<file path="src/rtl/keypad_pkg.sv">
// Shared keypad definitions: key codes, entry FSM states
// and code classification helpers.
package keypad_pkg;

    localparam logic [3:0] KEY_IDLE      = 4'd13;
    localparam logic [3:0] KEY_BACKSPACE = 4'd10;
    localparam logic [3:0] KEY_ENTER     = 4'd11;
    localparam logic [3:0] KEY_DIGIT_MAX = 4'd9;

    typedef enum logic {
        ENTRY,
        HOLD
    } entry_state_t;

    function automatic logic is_key(input logic [3:0] code);
        return code <= KEY_ENTER;
    endfunction

    function automatic logic is_digit(input logic [3:0] code);
        return code <= KEY_DIGIT_MAX;
    endfunction

    // Codes 12, 14 and 15 never come from a healthy encoder.
    function automatic logic [3:0] sanitize(input logic [3:0] code);
        return is_key(code) ? code : KEY_IDLE;
    endfunction

endpackage

</file>
<file path="src/rtl/key_debouncer.sv">
// Input register, debounce counter, stable code and
// one-pulse-per-press generation for the keypad code.
module key_debouncer
    import keypad_pkg::*;
#(
    parameter int DEBOUNCE_CYCLES = 16
) (
    input  logic       clock,
    input  logic       reset,
    input  logic [3:0] key_code,
    output logic [3:0] stable_code,
    output logic       press,
    output logic       key_valid,
    output logic [3:0] key_value
);

    localparam int CNT_W = $clog2(DEBOUNCE_CYCLES + 1);
    localparam logic [CNT_W-1:0] CNT_MAX  = CNT_W'(DEBOUNCE_CYCLES);
    localparam logic [CNT_W-1:0] CNT_LOAD = CNT_W'(DEBOUNCE_CYCLES - 1);

    logic [3:0]       sample;
    logic [3:0]       sync_code;
    logic [3:0]       prev_stable;
    logic [CNT_W-1:0] cnt;
    logic             same;

    assign sample = sanitize(key_code);
    assign same   = (sample == sync_code);

    // A new key, or a key after idle, is a press; holding is not.
    assign press = (stable_code != prev_stable) && is_key(stable_code);

    always_ff @(posedge clock or posedge reset) begin
        if (reset) begin
            sync_code   <= KEY_IDLE;
            cnt         <= '0;
            stable_code <= KEY_IDLE;
            prev_stable <= KEY_IDLE;
            key_valid   <= 1'b0;
            key_value   <= 4'd0;
        end else begin
            sync_code   <= sample;
            prev_stable <= stable_code;
            key_valid   <= press;
            if (!same) begin
                cnt <= '0;
            end else if (cnt != CNT_MAX) begin
                cnt <= cnt + CNT_W'(1);
            end
            if (same && cnt == CNT_LOAD) begin
                stable_code <= sync_code;
            end
            if (press) begin
                key_value <= stable_code;
            end
        end
    end

endmodule

</file>
<file path="src/rtl/keypad_entry_decoder.sv">
// Keypad consumer: debounced press events, one-hot decode
// and a BCD digit entry buffer held until acknowledged.
module keypad_entry_decoder
    import keypad_pkg::*;
#(
    parameter int DEBOUNCE_CYCLES = 16,
    parameter int MAX_DIGITS      = 4
) (
    input  logic                              clock,
    input  logic                              reset,
    input  logic [3:0]                        key_code,
    input  logic                              entry_ack,
    output logic [11:0]                       key_onehot,
    output logic                              key_valid,
    output logic [3:0]                        key_value,
    output logic [4*MAX_DIGITS-1:0]           digits,
    output logic [$clog2(MAX_DIGITS+1)-1:0]   digit_count,
    output logic                              entry_ready,
    output logic                              overflow
);

    localparam int DW = 4 * MAX_DIGITS;
    localparam int CW = $clog2(MAX_DIGITS + 1);
    localparam logic [CW-1:0] FULL = CW'(MAX_DIGITS);

    logic [3:0]   stable_code;
    logic         press;
    entry_state_t state;

    key_debouncer #(
        .DEBOUNCE_CYCLES(DEBOUNCE_CYCLES)
    ) u_debouncer (
        .clock      (clock),
        .reset      (reset),
        .key_code   (key_code),
        .stable_code(stable_code),
        .press      (press),
        .key_valid  (key_valid),
        .key_value  (key_value)
    );

    // Buffer and overflow act on the same edge that raises key_valid.
    always_ff @(posedge clock or posedge reset) begin
        if (reset) begin
            state       <= ENTRY;
            key_onehot  <= '0;
            digits      <= '0;
            digit_count <= '0;
            entry_ready <= 1'b0;
            overflow    <= 1'b0;
        end else begin
            overflow   <= 1'b0;
            key_onehot <= is_key(stable_code) ?
                          (12'd1 << stable_code) : 12'd0;
            unique case (state)
                ENTRY: begin
                    if (press) begin
                        unique case (1'b1)
                            is_digit(stable_code): begin
                                if (digit_count != FULL) begin
                                    digits      <= (digits << 4)
                                                 | DW'(stable_code);
                                    digit_count <= digit_count + CW'(1);
                                end else begin
                                    overflow <= 1'b1;
                                end
                            end
                            stable_code == KEY_BACKSPACE: begin
                                if (digit_count != '0) begin
                                    digits      <= digits >> 4;
                                    digit_count <= digit_count - CW'(1);
                                end
                            end
                            stable_code == KEY_ENTER: begin
                                if (digit_count != '0) begin
                                    entry_ready <= 1'b1;
                                    state       <= HOLD;
                                end
                            end
                            default: ;
                        endcase
                    end
                end
                HOLD: begin
                    if (entry_ack) begin
                        digits      <= '0;
                        digit_count <= '0;
                        entry_ready <= 1'b0;
                        state       <= ENTRY;
                    end
                end
                default: state <= ENTRY;
            endcase
        end
    end

endmodule

</file>
<file path="config.mk">
export PLATFORM = asap7
export DESIGN_NAME = keypad_entry_decoder
export DESIGN_NICKNAME = d
export VERILOG_FILES = /design/src/rtl/keypad_pkg.sv /design/src/rtl/key_debouncer.sv /design/src/rtl/keypad_entry_decoder.sv
export SDC_FILE = /design/constraint.sdc
export NUM_CORES = 1
export LEC_CHECK = 0
export ABC_AREA = 1
export ABC_CLOCK_PERIOD_IN_PS = 470
export BUFFER_PORTS_ARGS = -buffer_cell BUFx4_ASAP7_75t_R
export CORE_ASPECT_RATIO = 2
export CORE_MARGIN = 2
export CORE_UTILIZATION = 58
export CORNER = TC
export DETAILED_ROUTE_END_ITERATION = 10
export PLACE_DENSITY = 0.88
export SLEW_MARGIN = 10
export SYNTH_ARGS = -nofsm -noshare
export SYNTH_HDL_FRONTEND = slang
export SYNTH_HIERARCHICAL = 1
export SYNTH_MINIMUM_KEEP_SIZE = 0
export SYNTH_SLANG_ARGS = --single-unit
</file>
<file path="constraint.sdc">
# times in ps, capacitances in fF
create_clock -name clock -period 470 [get_ports clock]
set_clock_uncertainty 20 [all_clocks]
set_input_delay 94 -clock clock [delete_from_list [all_inputs] [get_ports clock]]
set_output_delay 94 -clock clock [all_outputs]
set_load 0.5 [all_outputs]
</file>
<file path="asap7_excerpts/config.mk">
# Some lines of asap7/config.mk
# The design's config.mk overrides what is set with ?=.
export DONT_USE_CELLS          = *x1p*_ASAP7* *xp*_ASAP7*
export DONT_USE_CELLS          += SDF* ICG*
export IO_PLACER_H             ?= M4
export IO_PLACER_V             ?= M5
export MIN_ROUTING_LAYER       ?= M2
export MIN_CLK_ROUTING_LAYER   ?= M4
export MAX_ROUTING_LAYER       ?= M7
</file>
<file path="asap7_excerpts/tech.lef">
# Some lines of asap7/lef/asap7_tech_1x_201209.lef
LAYER M1
  TYPE ROUTING ;
  DIRECTION VERTICAL ;
  PITCH 0.036 ;
  WIDTH 0.018 ;
END M1
LAYER M2
  TYPE ROUTING ;
  DIRECTION HORIZONTAL ;
  WIDTH 0.018 ;
  PITCH 0.045 0.036 ;
END M2
LAYER M3
  TYPE ROUTING ;
  DIRECTION VERTICAL ;
  PITCH 0.036 ;
  WIDTH 0.018 ;
END M3
LAYER M4
  TYPE ROUTING ;
  DIRECTION HORIZONTAL ;
  PITCH 0.048 ;
  WIDTH 0.024 ;
END M4
LAYER M5
  TYPE ROUTING ;
  DIRECTION VERTICAL ;
  PITCH 0.048 ;
  WIDTH 0.024 ;
END M5
LAYER M6
  TYPE ROUTING ;
  DIRECTION HORIZONTAL ;
  PITCH 0.064 ;
  WIDTH 0.032 ;
END M6
LAYER M7
  TYPE ROUTING ;
  DIRECTION VERTICAL ;
  PITCH 0.064 ;
  WIDTH 0.032 ;
  TYPE ROUTING ;
  DIRECTION VERTICAL ;
END M7
# Some lines of asap7/lef/asap7sc7p5t_28_R_1x_220121a.lef
SITE asap7sc7p5t
  CLASS CORE ;
  SIZE 0.054 BY 0.270 ;
END asap7sc7p5t
</file>
<file path="asap7_excerpts/setRC.tcl">
# Some lines of asap7/setRC.tcl
# kohm/um and fF/um, for estimates until the routed wires are extracted.
set_layer_rc -layer M2 -resistance 4.62311E-02 -capacitance 1.84542E-01
set_layer_rc -layer M3 -resistance 3.63251E-02 -capacitance 1.53955E-01
set_layer_rc -layer M4 -resistance 2.03083E-02 -capacitance 1.89434E-01
set_layer_rc -layer M5 -resistance 1.93005E-02 -capacitance 1.71593E-01
set_layer_rc -layer M6 -resistance 1.18619E-02 -capacitance 1.76146E-01
set_layer_rc -layer M7 -resistance 1.25311E-02 -capacitance 1.47030E-01
set_wire_rc -signal -resistance 3.23151E-02 -capacitance 1.73323E-01
set_wire_rc -clock -resistance 5.13971E-02 -capacitance 1.44549E-01
</file>
<file path="asap7_excerpts/cells.lib">
/* Parts of the Liberty data used for synthesis and timing (excerpt, values as in the source).
   Cells: for some kinds of gate, the type with the most instances after synthesis of the first run.
   Some cells of the worst setup path after synthesis of the first run are included. Delay tables
   are given for some arcs of that path. Units and nominal conditions, the same in each file, are
   given once. Other cells, attributes and tables are omitted. */
/* asap7/lib/NLDM/asap7sc7p5t_AO_RVT_TT_nldm_211120.lib.gz */
library (asap7sc7p5t_AO_RVT_TT_nldm_211120) {
  delay_model : table_lookup;
  capacitive_load_unit (1,ff);
  leakage_power_unit : "1pW";
  time_unit : "1ps";
  voltage_unit : "1V";
  nom_temperature : 25;
  nom_voltage : 0.7;
  operating_conditions (PVT_0P7V_25C) {
    process : 1;
    temperature : 25;
    voltage : 0.7;
  }
  cell (AO21x1_ASAP7_75t_R) {
    area : 0.08748;
    leakage_power () {
      value : 121.333;
    }
    pin (Y) {
      direction : output;
      function : "(A1 * A2) + (B)";
      max_capacitance : 46.08;
    }
    pin (A1) {
      direction : input;
      capacitance : 0.556025;
    }
    pin (A2) {
      direction : input;
      capacitance : 0.57002;
    }
    pin (B) {
      direction : input;
      capacitance : 0.570737;
    }
  }
}
/* asap7/lib/NLDM/asap7sc7p5t_INVBUF_RVT_TT_nldm_220122.lib.gz */
library (asap7sc7p5t_INVBUF_RVT_TT_nldm_211120) {
  lu_table_template (delay_template_7x7_x1) {
    variable_1 : input_net_transition;
    variable_2 : total_output_net_capacitance;
  }
  cell (BUFx6f_ASAP7_75t_R) {
    area : 0.1458;
    pin (Y) {
      direction : output;
      function : "A";
      max_capacitance : 184.32;
      timing () {
        related_pin : "A";
        timing_sense : positive_unate;
        timing_type : combinational;
        cell_rise (delay_template_7x7_x1) {
          index_1 ("5, 10, 20, 40, 80, 160, 320");
          index_2 ("2.88, 5.76, 11.52, 23.04, 46.08, 92.16, 184.32");
          values ( \
            "14.6889, 17.1104, 21.3629, 29.3102, 44.8283, 75.684, 137.297", \
            "16.4199, 18.8364, 23.095, 31.0416, 46.5694, 77.4367, 139.047", \
            "19.7255, 22.1322, 26.3731, 34.3126, 49.7557, 80.5637, 142.182", \
            "24.7103, 27.1907, 31.4782, 39.4574, 54.9336, 85.8037, 147.427", \
            "31.5073, 34.1041, 38.4662, 46.4557, 61.9693, 92.7839, 154.335", \
            "40.4254, 43.3018, 47.886, 55.9021, 71.342, 102.21, 164.215", \
            "51.7087, 55.0676, 60.1395, 68.4044, 83.7605, 114.497, 176.085" \
          );
        }
      }
    }
    pin (A) {
      direction : input;
      capacitance : 1.20287;
    }
  }
  cell (INVx1_ASAP7_75t_R) {
    area : 0.04374;
    leakage_power () {
      value : 51.1588;
    }
    pin (Y) {
      direction : output;
      function : "!A";
      max_capacitance : 46.08;
    }
    pin (A) {
      direction : input;
      capacitance : 0.619928;
    }
  }
}
/* asap7/lib/NLDM/asap7sc7p5t_OA_RVT_TT_nldm_211120.lib.gz */
library (asap7sc7p5t_OA_RVT_TT_nldm_211120) {
  cell (OAI21x1_ASAP7_75t_R) {
    area : 0.11664;
    leakage_power () {
      value : 140.085;
    }
    pin (Y) {
      direction : output;
      function : "(!A1 * !A2) + (!B)";
      max_capacitance : 46.08;
    }
    pin (A1) {
      direction : input;
      capacitance : 1.1124;
    }
    pin (A2) {
      direction : input;
      capacitance : 0.952497;
    }
    pin (B) {
      direction : input;
      capacitance : 1.25069;
    }
  }
}
/* asap7/lib/NLDM/asap7sc7p5t_SEQ_RVT_TT_nldm_220123.lib */
library (asap7sc7p5t_SEQ_RVT_TT_nldm_220123) {
  lu_table_template (delay_template_7x7) {
    variable_1 : input_net_transition;
    variable_2 : total_output_net_capacitance;
  }
  cell (DFFASRHQNx1_ASAP7_75t_R) {
    area : 0.37908;
    leakage_power () {
      value : 288.555;
    }
    pin (QN) {
      direction : output;
      function : "IQN";
      max_capacitance : 46.08;
      timing () {
        related_pin : "CLK";
        timing_sense : non_unate;
        timing_type : rising_edge;
        cell_fall (delay_template_7x7) {
          index_1 ("5, 10, 20, 40, 80, 160, 320");
          index_2 ("0.72, 1.44, 2.88, 5.76, 11.52, 23.04, 46.08");
          values ( \
            "52.3163, 58.133, 67.2161, 80.6453, 102.26, 141.037, 216.121", \
            "54.0278, 59.8579, 68.9454, 82.3745, 103.994, 142.767, 217.848", \
            "57.3852, 63.2169, 72.3062, 85.7377, 107.359, 146.133, 221.215", \
            "63.0432, 68.8819, 77.9739, 91.4094, 113.046, 151.79, 226.828", \
            "71.2421, 77.1001, 86.1947, 99.6339, 121.274, 160.028, 235.072", \
            "82.509, 88.3227, 97.4044, 110.844, 132.466, 171.227, 246.26", \
            "97.6352, 103.419, 112.47, 125.896, 147.549, 186.348, 261.403" \
          );
        }
      }
    }
    pin (CLK) {
      direction : input;
      capacitance : 0.462899;
    }
    pin (D) {
      direction : input;
      capacitance : 0.561679;
    }
    pin (RESETN) {
      direction : input;
      capacitance : 0.73979;
    }
    pin (SETN) {
      direction : input;
      capacitance : 1.07945;
    }
    ff (IQN,IQNN) {
      clear : "!SETN";
      clocked_on : "CLK";
      next_state : "!D";
      preset : "!RESETN";
    }
  }
}
</file>
### Word-level counts from Yosys, hierarchy flattened

Index checks and enable logic that the tools add are counted.

| cells by class | value |
|---|---|
| shift-type cells | 1 |
| $add $sub $neg | 3 |
| equality and inequality tests | 15 |
| order comparisons | 3 |
| bitwise operators | 2 |
| mux-type cells | 30 |
| reduce and logical (&&, ||, !) cells | 5 |

Operators by type and width:

| kind | number |
|---|---|
| two-way mux 16 bit | 4 |
| case mux 16 bit (2 select lines) | 2 |
| OR 16 x 4 -> 16 bit | 1 |
| <= comparator 4 bit (second input constant) | 3 |
| two-way mux 1 bit | 12 |
| two-way mux 12 bit | 1 |
| two-way mux 3 bit | 4 |
| != test 3 bit (second input constant) | 4 |
| case mux 3 bit (2 select lines) | 2 |
| left shift 1 x 4 -> 12 bit (first input constant) | 1 |
| two-way mux 5 bit | 2 |
| equality test 4 bit (second input constant) | 2 |
| != test 2 bit (second input constant) | 4 |
| adder 5 x 1 -> 5 bit (second input constant) | 1 |
| equality test 5 x 4 -> 1 bit (second input constant) | 1 |
| != test 5 bit (second input constant) | 1 |
| AND reduction 5 bit | 1 |
| equality test 4 bit | 1 |
| two-way mux 4 bit | 1 |
| != test 4 bit | 1 |
| case mux 1 bit (2 select lines) | 2 |
| AND reduction 4 bit | 1 |
| adder 3 x 1 -> 3 bit (second input constant) | 1 |
| nonzero test 3 bit | 1 |
| other kinds (4) | 5 |

| word-level totals | value |
|---|---|
| word-level logic and storage cells | 71 |
| bits of input ports | 7 |
| output and inout bits | 38 |
| register bits after elaboration | 56 |

### Longest topological paths before layout

Gate-level depths: netlist of the first run.

| logic depth | value |
|---|---|
| depth after elaboration | 5 |
| mapped depth | 12 |
| depth with buffers taken out | 9 |

### Cells and area by module

The synthesis of the first run kept the hierarchy.

By module, submodules not included:

| module | cells an instance | instances | area each (µm²) | seq. area each (µm²) |
|---|---|---|---|---|
| keypad_entry_decoder | 203 | 1 | 28.344 | 12.889 |
| key_debouncer | 111 | 1 | 16.884 | 8.340 |

### Worst setup path before layout of the first run

Ideal clock, no wire load.

| path | value |
|---|---|
| kind | reg2reg |
| start point | register u_debouncer.stable_code[3] |
| end point | register digits[7] |
| setup time | 28.2 ps |
| data arrival time | 292.6 ps |
| setup slack | 129.2 ps |
| buffers on the path | 3 |
| period minus slack after synthesis | 340.8 ps |
| cell stages (with the launch flop) | 13 |
| data required time | 421.8 ps |
| cells stage by stage | DFFASRHQNx1 -> XOR2x2 -> NOR2x1 -> AO21x1 -> BUFx3 -> INVx1 -> INVx1 -> AOI21x1 -> AOI21x1 -> BUFx6f -> BUFx6f -> OAI21x1 -> OAI21x1 |

| between the ends | value |
|---|---|
| longest elaborated chain between the ends | 4 |
| elaborated cells on any way between the ends | 13 |
| classes of those cells | order compare (2); eq/ne (6); mux (3); reduce/logical (2) |

Ends and longest elaborated chain:

| item | RTL line | RTL |
|---|---|---|
| start, declared | key_debouncer.sv:11 | `output logic [3:0] stable_code,` |
| start signal, assigned | key_debouncer.sv:51 | `stable_code <= sync_code;` |
| <= comparator 4 bit / != test 4 bit (equally long branches) | keypad_pkg.sv:16, key_debouncer.sv:31 |  |
| logical AND 1 bit * | key_debouncer.sv:31 | `assign press = (stable_code != prev_stable) && is_key(stable_code);` |
| net press | keypad_entry_decoder.sv:27 | `logic press;` |
| != test 2 x 1 -> 1 bit (no line) * | - |  |
| AND reduction 5 bit (no line) * | - |  |
| end signal, assigned | keypad_entry_decoder.sv:61 | `digits <= (digits << 4)` |
| end signal, assigned | keypad_entry_decoder.sv:70 | `digits <= digits >> 4;` |
| end, declared | keypad_entry_decoder.sv:16 | `output logic [4*MAX_DIGITS-1:0] digits,` |

Mark *: on every way through the listed nets, which the timed path passes. The rest lies on a longest branch. The select of a mux whose other input is x is not followed.
A chain may end at the register's enable or synchronous reset.

### Worst setup path after layout of the first run

| path | value |
|---|---|
| start point | register u_debouncer.stable_code[0] |
| end point | register digits[7] |

| between the ends | value |
|---|---|
| longest elaborated chain between the ends | 4 |
| elaborated cells on any way between the ends | 13 |
| classes of those cells | order compare (2); eq/ne (6); mux (3); reduce/logical (2) |

Ends and longest elaborated chain:

| item | RTL line | RTL |
|---|---|---|
| <= comparator 4 bit (tied with other cells) | keypad_pkg.sv:20 | `return code <= KEY_DIGIT_MAX;` |
| case mux 16 bit (2 select lines) / logical AND 1 bit (equally long branches) | keypad_entry_decoder.sv:58, key_debouncer.sv:31 |  |
| two-way mux 16 bit / != test 2 x 1 -> 1 bit (equally long branches) | - |  |
| case mux 16 bit (2 select lines) / AND reduction 5 bit (equally long branches) | - |  |

Parallel ways exist; a longest one is shown, timed or not. The select of a mux whose other input is x is not followed.

### Use of the excerpt's cells after synthesis of the first run

Cells by type:

| library cell | number | total area (µm²) |
|---|---|---|
| INVx1 | 64 | 2.799 |
| DFFASRHQNx1 | 56 | 21.228 |
| OAI21x1 | 48 | 5.599 |
| AO21x1 | 23 | 2.012 |
| BUFx6f | 4 | 0.583 |
| types not in the excerpt (27) | 119 | 13.005 |
| all cells | 314 | 45.227 |

### Slew, load and delay along the worst setup path after synthesis of the first run

Ideal clock, no wire load.

| launch | value |
|---|---|
| kind | reg2reg |
| launch clock arrival | 0.0 ps |

Arc by arc:

| library cell | arc | edges | input transition (ps) | fanout | load (fF) | cell delay (ps) |
|---|---|---|---|---|---|---|
| DFFASRHQNx1 | CLK -> QN | rise -> fall | 0.0 | 4 | 3.59 | 68.8 |
| XOR2x2 | B -> Y | fall -> fall | 42.7 | 1 | 1.00 | 34.6 |
| NOR2x1 | A -> Y | fall -> rise | 10.9 | 1 | 0.57 | 10.7 |
| AO21x1 | A2 -> Y | rise -> rise | 10.7 | 1 | 0.63 | 18.1 |
| BUFx3 | A -> Y | rise -> rise | 10.2 | 9 | 6.98 | 25.5 |
| INVx1 | A -> Y | rise -> fall | 24.5 | 4 | 2.97 | 20.1 |
| INVx1 | A -> Y | fall -> rise | 24.6 | 2 | 1.68 | 17.5 |
| AOI21x1 | B -> Y | rise -> fall | 20.9 | 1 | 0.96 | 11.8 |
| AOI21x1 | A2 -> Y | fall -> rise | 15.8 | 1 | 1.20 | 15.1 |
| BUFx6f | A -> Y | rise -> rise | 19.0 | 10 | 9.77 | 24.8 |
| BUFx6f | A -> Y | rise -> rise | 18.7 | 10 | 9.52 | 24.5 |
| OAI21x1 | A2 -> Y | rise -> fall | 18.3 | 1 | 1.25 | 12.5 |
| OAI21x1 | B -> Y | fall -> rise | 16.5 | 1 | 0.56 | 8.8 |

| end of the path | value |
|---|---|
| data arrival time | 292.6 ps |
| data required time | 421.8 ps |
| setup slack | 129.2 ps |

==> results.cfg, run 1 <==
[placement]
port_buffers = 44
dp_hpwl_um = 661.9
place_inst = 494
gp_routability_congestion = 0.5612
place_area_um2 = 53.55

[layout]
seqCellArea_um2 = 21.23
fin_area_um2 = 54.41
fillers = 386
instances_no_fill = 502
drive_above_1_share_pct = 23.79
fin_util_pct = 72.75
syn_to_final_growth_pct = 20.31
diodes = 0
final_nets = 418
multi_input_area_um2 = 18.97

[floorplanning]
die_w_um = 10.24
io_pins = 45
start_util_pct = 60.47
core-area_um2 = 74.80
dieArea_um2 = 168.9
rows = 45
die-height_um = 16.49

[cts]
ctsResizeCount = 0
htreeDepth = 2
worstSkewPairLatency_ps = 59
cts_hold_buf = 0
numClockSinks = 56
cts.clk_slew.worst_paths_ps = 29
max-clock-path-buffers = 2
postCtsSetupBuffers = 0
cts_root_buf = BUFx4
cts_tree = done
cts_inserted_buffers = 5

[global_route]
overflow = 0
grt_max_degree = 35
grt_pass1_vias = 2811
grt_pass1_wl_mm = 1.349
grt_usage_pct = 6.269

[logic_synthesis]
ys_top_cells_by_count = INVx1 (64), DFFASRHQNx1 (56), OAI21x1 (48)
ys.flop_type = DFFASRHQNx1
avgSynthCellArea_um2 = 0.1440
seq_area_frac_synth_pct = 46.94
syn_inst = 314
synth_area_leader_cell = DFFASRHQNx1
yosys_register_bits = 56
ys_top_cells_by_area = DFFASRHQNx1 (47%), OAI21x1 (12%), INVx1 (6.2%)
yosysWarnings = 33
yosysMostFrequentCell = INVx1
synth_area_um2 = 45.23
yosys.area.top_type_share_pct = 46.94
synth_async_sr_flop_share_pct = 100.0
ys_types = 32

[sta]
min_period_ps = 383.7
period_share_pct = 81.63
setup_violations = 0
finalHoldViolations = 0
drv_slew = 0
rsz0062_at_grt = no
worst_slew_pin_slew_ps = 212.1
max-slew-margin-rel_pct = 33.73
fmax_mhz = 2606
fin_setup_tns_ps = 0

[routing]
drtPass1Iterations = 3
drc_errors = 0
vias = 2827
ant_nets = 0
wl_per_cell_um = 1.622
drt-initial-drc-count = 67
viasPerCell = 5.631
drt_wl_total_um = 814

[worst_hold_path]
hold_class = input pin to flop

[setup_path]
critPathTopFamily = buffers and inverters
path_common_cell = OAI21x1
worst-path-buf-inv = 3
critical_path_arrival_ps = 417
cp_slowest_cell = DFFASRHQNx1
rr_startpoint = u_debouncer/stable_code[0]
endpoint = digits[7]
path_class = flop to flop
crit_fanout = 19
r2r_end = digits[7]
crit_chain = INVx1 -> INVx3 -> NAND2x2 -> NOR2x2 -> BUFx3 -> OAI21x1 -> OAI21x1 -> NAND2x2 -> OAI21x1
r2r_setup_slack_ps = 86
r2r_cells = 9
worst_ep_required_time_ps = 503
critPathLaunchType = flop
endpoint_kind = flop
crit_start = u_debouncer/stable_code[0]
slowest_delay_ps = 75
crit_cells = 9

[outcome]
status = complete, no violations

[flow_run]
drv_cap = 0

[power_and_ir_drop]
ir_worst_vdd_uv = 1925
powerDensity_mw_per_mm2 = 3316
power_mw = 0.1804
p_leak_nw = 43.13
report_power, final:
part / leakage [nW] / internal, mW / switching, mW
clock network: 1.05 / 0.0313 / 0.0430
logic: 34.0 / 0.00733 / 0.0151
registers: 8.12 / 0.0814 / 0.00231
kinds of logic (layout without fill, tap and decap cells):
kind of cell	Yosys count	count (layout)	share of synthesized area (%)
AOI/OAI and AO/OA	90	90	21.99
xor gates and xnor gates	7	7	2.547
buffers and inverters	86	130	10.93
DFF	56	56	46.94
other	2	56	0.1934
and+or+nand+nor	73	73	17.41
cell usage in the layout, fill, tap and decap left out, types with 2 or more instances in the layout:
cell type	n
AND3x1	13
AOI211x1	3
BUFx4	49
AO21x1	23
INVx1	64
NOR2x2	6
XOR2x2	4
INVx2	7
OA21x2	2
AO21x2	4
AOI21x1	9
INVx3	3
DFFASRHQNx1	56
OR3x1	8
OAI21x1	48
TIEHIx1	56
NAND2x2	12
XNOR2x1	2
NAND3x1	5
NOR2x1	12
BUFx3	4
AND2x2	3
NAND2x1	9
AND4x1	4
flip-flops by register name, summed over array words and instances, names as in the netlist:
name                     cells
digit_count                  3
digits                      16
entry_ready                  1
key_onehot                  12
overflow                     1
state                        1
u_debouncer/cnt              5
u_debouncer/key_valid        1
u_debouncer/key_value        4
u_debouncer/prev_stable      4
u_debouncer/stable_code      4
u_debouncer/sync_code        4
layout make-up:
cell class | instances | area share, %
sequential | 56 | 39.01
multi-input combinational | 170 | 34.86
timing repair buffer | 48 | 8.896
inverter | 74 | 6.324
tap | 90 | 4.823
tie | 56 | 4.502
clock buffer | 7 | 1.447
clock inverter | 1 | 0.1340
worst min-delay path by stage:
stage / end / cells after the start / startpoint / slack (ps)
floorplan: entry_ready / 2 / entry_ready / 47
detailed placement: entry_ready / 2 / entry_ready / 50
CTS: u_debouncer/sync_code[3] / 1 / key_code[3] / 24
global route: u_debouncer/sync_code[3] / 1 / key_code[3] / 22
finish: u_debouncer/sync_code[3] / 1 / key_code[3] / 26
global placement: entry_ready / 2 / entry_ready / 49
per-layer routing:
metal / part of all wire (%) / GRT usage, % / wire [um]
M2: 29 / 10.84 / 235
M3: 62 / 15.65 / 503
M4: 5.7 / 1.380 / 46
M5: 3.6 / 1.832 / 29
M6: 0 / 0 / 0
M7: 0 / 0 / 0
stage by stage:
| stage | hold WS (ps) | worst slack (ps) |
|---|---|---|
| 2_1_floorplan | 46.66 | 129.2 |
| 5_1_grt | 21.93 | 70.37 |
| 3_5_place_dp | 50.35 | 96.42 |
| 4_1_cts | 24.36 | 88.98 |
| 6_report | 25.83 | 86.34 |
| 3_3_place_gp | 49.18 | 101.2 |
Note: power is estimated with default switching activity, not from simulation.
==> inputs of run 2 (changes only) <==
--- a/config.mk
+++ b/config.mk
@@ -6,14 +6,14 @@
 export NUM_CORES = 1
 export LEC_CHECK = 0
 export ABC_AREA = 1
-export ABC_CLOCK_PERIOD_IN_PS = 470
+export ABC_CLOCK_PERIOD_IN_PS = 330
 export BUFFER_PORTS_ARGS = -buffer_cell BUFx4_ASAP7_75t_R
 export CORE_ASPECT_RATIO = 2
 export CORE_MARGIN = 2
-export CORE_UTILIZATION = 58
+export CORE_UTILIZATION = 53
 export CORNER = TC
 export DETAILED_ROUTE_END_ITERATION = 10
-export PLACE_DENSITY = 0.88
+export PLACE_DENSITY = 0.85
 export SLEW_MARGIN = 10
 export SYNTH_ARGS = -nofsm -noshare
 export SYNTH_HDL_FRONTEND = slang
==> constraint.sdc (replaced) <==
# times in ps, capacitances in fF
create_clock -name clock -period 330 [get_ports clock]
set_clock_uncertainty 20 [all_clocks]
set_input_delay 66 -clock clock [delete_from_list [all_inputs] [get_ports clock]]
set_output_delay 66 -clock clock [all_outputs]
set_load 0.5 [all_outputs]
==> run 2 against run 1 <==
  * Worst hold slack got worse by 11 ps
  * Register-to-register slack got worse by 74 ps
  * First-iteration DRC count fell by 39%
  * Combinational power rose by 55%
  * Largest power group unchanged
  * Highest routed layer unchanged
==> results.cfg, run 2 (same netlist as run 1, synthesis figures left out) <==
[outcome]
status = complete, no violations

[routing]
vias = 3040
viasPerCell = 5.813
drt_wl_total_um = 872
wl_per_cell_um = 1.667
drt-initial-drc-count = 41
drc_errors = 0
drtPass1Iterations = 4
ant_nets = 0

[global_route]
overflow = 0
grt_max_degree = 35
grt_usage_pct = 6.229
grt_pass1_vias = 2950
grt_pass1_wl_mm = 1.444

[layout]
drive_above_1_share_pct = 27.51
fin_area_um2 = 56.09
largest_registers = digits (16), key_onehot (12), u_debouncer/cnt (5)
final_cell_mix = INVx1 (61), DFFASRHQNx1 (56), TIEHIx1 (56)
final_nets = 437
top_register = digits
syn_to_final_growth_pct = 24.02
fin_util_pct = 68.21
final_common_cell = INVx1
diodes = 0
largest_reg_flops = 16

[floorplanning]
die-height_um = 17.06
dieArea_um2 = 179.7
core-area_um2 = 82.23
rows = 47
die_w_um = 10.53
io_pins = 45
start_util_pct = 55.00

[setup_path]
path_class = flop to flop
endpoint_kind = flop
worst_ep_required_time_ps = 364
crit_fanout = 11
critical_path_arrival_ps = 353
r2r_setup_slack_ps = 12
critPathLaunchType = flop

[placement]
gp_routability_congestion = 0.5743
place_ws_ps = 8.212
dp_hpwl_um = 730.7
place_area_um2 = 55.27
port_buffers = 44

[sta]
finalHoldViolations = 0
max-slew-margin-rel_pct = 46.04
fin_setup_tns_ps = 0
fmax_mhz = 3144
fin_ws_ps = 11.98
period_share_pct = 96.37
rsz0062_at_grt = yes
min_period_ps = 318.0
worst_slew_pin_slew_ps = 172.7
drv_slew = 0
setup_violations = 0

[cts]
worstSkewPairLatency_ps = 59
max-clock-path-buffers = 2
htreeDepth = 2
cts.clk_slew.worst_paths_ps = 27
cts_root_buf = BUFx4
numClockSinks = 56
postCtsSetupBuffers = 0
cts_inserted_buffers = 5
cts_tree = done

[worst_hold_path]
hold_class = input pin to flop

[flow_run]
drv_cap = 0

[power_and_ir_drop]
p_leak_nw = 46.80
powerDensity_mw_per_mm2 = 4296
ir_worst_vdd_uv = 1690
run 2: per-stage QoR:
step | power [mW] | cells | hold slack [ps]
after floorplan | 0.1481 | 368 | 35.62
after CTS | 0.2418 | 523 | 12.83
after global routing | 0.2503 | 523 | 11.26
after global placement | 0.1558 | 514 | 50.30
after detailed placement | 0.1563 | 514 | 50.33
final | 0.2409 | 523 | 14.57
run 2: repair_timing:
| action | in CTS | in global routing |
|---|---|---|
| endpoints found under the setup margin | 0 | 15 |
| endpoints found under the hold margin | 3 | 0 |
| gates resized for setup | 0 | 1 |
| hold buffers | 3 | 0 |
run 2: path summary, 6_finish.rpt:
check / cells after the start / from / endpoint
worst max-delay path: 10 / u_debouncer/stable_code[3] / digit_count[0]
worst min-delay path: 3 / key_code[0] / u_debouncer/sync_code[0]
worst max register to register: 10 / u_debouncer/stable_code[3] / digit_count[0]
worst min register to register: 2 / entry_ready / entry_ready
max in group asynchronous: 3 / reset / u_debouncer/cnt[3]
min in group asynchronous: 3 / reset / digits[6]
run 2: cell type report:
type                            instances  area [um2]
Tap cell                               94       2.741
Clock buffer                            5      0.5103
Tie cell                               56       2.449
Multi-Input combinational cell        170       18.97
Inverter                               74       3.485
Sequential cell                        56       21.23
Fill cell                             417       26.14
Timing Repair Buffer                   67       6.634
Clock inverter                          1     0.07290
run 2: metal layers:
metal / routed length, um / up-vias / GRT usage, %
M7: 0 / - / 0
M6: 0 / 0 / 0
M5: 33 / 0 / 1.952
M4: 41 / 34 / 1.433
M3: 551 / 127 / 16.17
M2: 246 / 1724 / 9.938
M1: - / 1155 / -
run 2: report_power, final:
group | switching, mW | internal (mW) | total, mW | leakage, nW
combinational | 0.0229 | 0.0118 | 0.0348 | 38.0
sequential | 0.00243 | 0.116 | 0.118 | 8.12
clock | 0.0587 | 0.0291 | 0.0878 | 0.674
total | 0.0840 | 0.157 | 0.241 | 46.8
run 2: worst max-delay path, stage by stage (launching register included):
cell	delay, ps
DFFASRHQNx1	82
XOR2x2	45
NOR2x1	11
AO21x1	26
INVx2	17
INVx1	16
AOI21x1	16
AOI21x1	13
BUFx3	34
OAI21x1	20
OAI21x1	13
==> inputs of run 3 (changes only) <==
--- a/config.mk
+++ b/config.mk
@@ -6,14 +6,14 @@
 export NUM_CORES = 1
 export LEC_CHECK = 0
 export ABC_AREA = 1
-export ABC_CLOCK_PERIOD_IN_PS = 330
-export BUFFER_PORTS_ARGS = -buffer_cell BUFx4_ASAP7_75t_R
 export CORE_ASPECT_RATIO = 2
 export CORE_MARGIN = 2
-export CORE_UTILIZATION = 53
+export CORE_UTILIZATION = 59
 export CORNER = TC
+export CTS_BUF_LIST = BUFx8_ASAP7_75t_R
 export DETAILED_ROUTE_END_ITERATION = 10
-export PLACE_DENSITY = 0.85
+export DONT_BUFFER_PORTS = 1
+export PLACE_DENSITY = 0.87
 export SLEW_MARGIN = 10
 export SYNTH_ARGS = -nofsm -noshare
 export SYNTH_HDL_FRONTEND = slang
==> run 3 against run 2 <==
  * Die area fell by 7.1%
  * Flip-flop and latch count unchanged
  * Setup slack worse by 2.5 ps
  * Power is 10% higher
  * Core utilization up 2.3 points
  * Wire length shrank 5.0%
  * Worst hold slack lost 11 ps
  * Global-route usage barely moved
  * Clock power up 32%
  * Register-to-register slack lost 2 ps
  * Sequential share of layout area grew 2.8 points
  * First-iteration DRC count up 12%
  * Critical path type unchanged
  * Critical endpoint is now digits[14]
  * Largest cell class unchanged
  * Largest power group unchanged
  * Highest routed layer unchanged
==> results.cfg, run 3 (same netlist as run 1, synthesis figures left out) <==
[routing]
drt_wl_total_um = 828
vias = 2794
drtPass1Iterations = 4
ant_nets = 0
drc_errors = 0
drt-initial-drc-count = 46
wl_m4_um = 64
wl_m2_um = 218
m3WireLength_um = 522
wl_per_cell_um = 1.729
viasPerCell = 5.833

[sta]
max-slew-margin-rel_pct = 57.94
worst_slew_pin_slew_ps = 134.6
rsz0062_at_grt = no
setup_violations = 0
finalHoldViolations = 0
period_share_pct = 97.13
drv_slew = 0
min_period_ps = 320.5
fin_setup_tns_ps = 0
fmax_mhz = 3120

[setup_path]
crit_chain = INVx1 -> BUFx3 -> OA21x2 -> INVx2 -> AOI21x1 -> INVx2 -> BUFx6f -> OAI21x1 -> OAI21x1
r2r_setup_slack_ps = 9
r2r_end = digits[14]
r2r_cells = 9
critical_path_arrival_ps = 345
cp_slowest_cell = DFFASRHQNx1
crit_fanout = 9
worst_ep_required_time_ps = 354
endpoint_kind = flop
path_class = flop to flop
critPathTopFamily = buffers and inverters
rr_startpoint = u_debouncer/stable_code[2]
worst-path-buf-inv = 5
critPathLaunchType = flop
slowest_delay_ps = 69

[layout]
largest_reg_flops = 16
syn_to_final_growth_pct = 15.51
drive_above_1_share_pct = 20.05
final_cell_mix = INVx1 (61), DFFASRHQNx1 (56), TIEHIx1 (56)
top_register = digits
diodes = 0
fillers = 368
final_common_cell = INVx1
final_nets = 396
largest_registers = digits (16), key_onehot (12), u_debouncer/cnt (5)

[global_route]
overflow = 0
grt_max_degree = 35
busiest_layer = M3
m4_usage_pct = 1.937
m2_usage_pct = 9.796
grt_pass1_vias = 2751
grt_usage_pct = 6.266
grt_pass1_wl_mm = 1.323
m3_usage_pct = 16.21

[worst_hold_path]
hold_class = input pin to flop
hold_depth = 2
hp-start = key_code[2]
worstHoldEndpoint = u_debouncer/sync_code[0]

[floorplanning]
die_w_um = 10.19
start_util_pct = 61.00
die-height_um = 16.38
dieArea_um2 = 166.9
core-area_um2 = 74.14
io_pins = 45
rows = 45

[cts]
htreeDepth = 2
worstSkewPairLatency_ps = 49
cts_root_buf = BUFx8
numClockSinks = 56
max-clock-path-buffers = 2
cts_inserted_buffers = 5
cts.clk_slew.worst_paths_ps = 18
cts_tree = done

[placement]
gp_routability_congestion = 0.5607
port_buffers = 0
dp_hpwl_um = 680.2

[power_and_ir_drop]
power_mw = 0.2651
ir_worst_vdd_uv = 2765
powerDensity_mw_per_mm2 = 5075
p_leak_nw = 38.65

[outcome]
status = complete, no violations

[flow_run]
drv_cap = 0
[run 3: cell types whose count changed in the layout (fill, tap and decap cells not counted), sizes merged]
cell / delta
BUF: -41
INV: +1
[run 3: worst register-to-register path: stages (launching register included)]
cell	delay, ps
DFFASRHQNx1	69
INVx1	27
BUFx3	35
OA21x2	35
INVx2	13
AOI21x1	24
INVx2	27
BUFx6f	30
OAI21x1	22
OAI21x1	14
[run 3: metrics by stage]
stage               cells  cell area [um2]  utilization, %  hold WS [ps]  worst slack (ps)
detailed placement    464            50.61           68.26         36.14             1.090
global placement      464            50.61           68.26         36.12             8.708
finish                479            52.24           70.46         3.566             9.478
CTS                   478            52.14           70.32         3.148             2.441
floorplan             368            47.68               -         35.62            0.6234
global route          479            52.24           70.46         1.605             1.161
[run 3: layer usage]
| metal | vias up | share of wire [%] |
|---|---|---|
| M7 | - | 0 |
| M6 | 0 | 0 |
| M5 | 0 | 2.8 |
| M4 | 32 | 7.7 |
| M3 | 145 | 63 |
| M2 | 1544 | 26 |
| M1 | 1073 | - |
[run 3: worst max-delay path by stage]
stage                                     from  cells past startpoint  slack, ps    endpoint
finish              u_debouncer/stable_code[2]                      9          9  digits[14]
CTS                 u_debouncer/stable_code[3]                      9          2  digits[14]
global route        u_debouncer/stable_code[2]                      9          1  digits[10]
global placement    u_debouncer/stable_code[3]                      9          9   digits[6]
detailed placement  u_debouncer/stable_code[3]                      9          1  digits[14]
floorplan           u_debouncer/stable_code[3]                     10        0.6   digits[7]
[run 3: repair_timing]
item                                    4_1_cts  5_1_grt
endpoints found under the hold margin         5        0
hold buffers                                  7        0
endpoints found under the setup margin        0       19
setup buffers                                 0        1
gates resized for setup                       0        1
[run 3: final cells by class]
| class | instances | area, um2 | share of cell area [%] |
|---|---|---|---|
| Sequential cell | 56 | 21.23 | 40.64 |
| Multi-Input combinational cell | 170 | 18.97 | 36.31 |
| Inverter | 74 | 3.485 | 6.670 |
| Tap cell | 90 | 2.624 | 5.024 |
| Timing Repair Buffer | 26 | 2.464 | 4.717 |
| Tie cell | 56 | 2.449 | 4.689 |
| Clock buffer | 5 | 0.8748 | 1.675 |
| Clock inverter | 2 | 0.1458 | 0.2791 |
[run 3: power by group]
part / switching, mW / internal (mW)
logic: 0.0211 / 0.00927
registers: 0.00242 / 0.117
clock network: 0.0613 / 0.0545
total: 0.0848 / 0.180
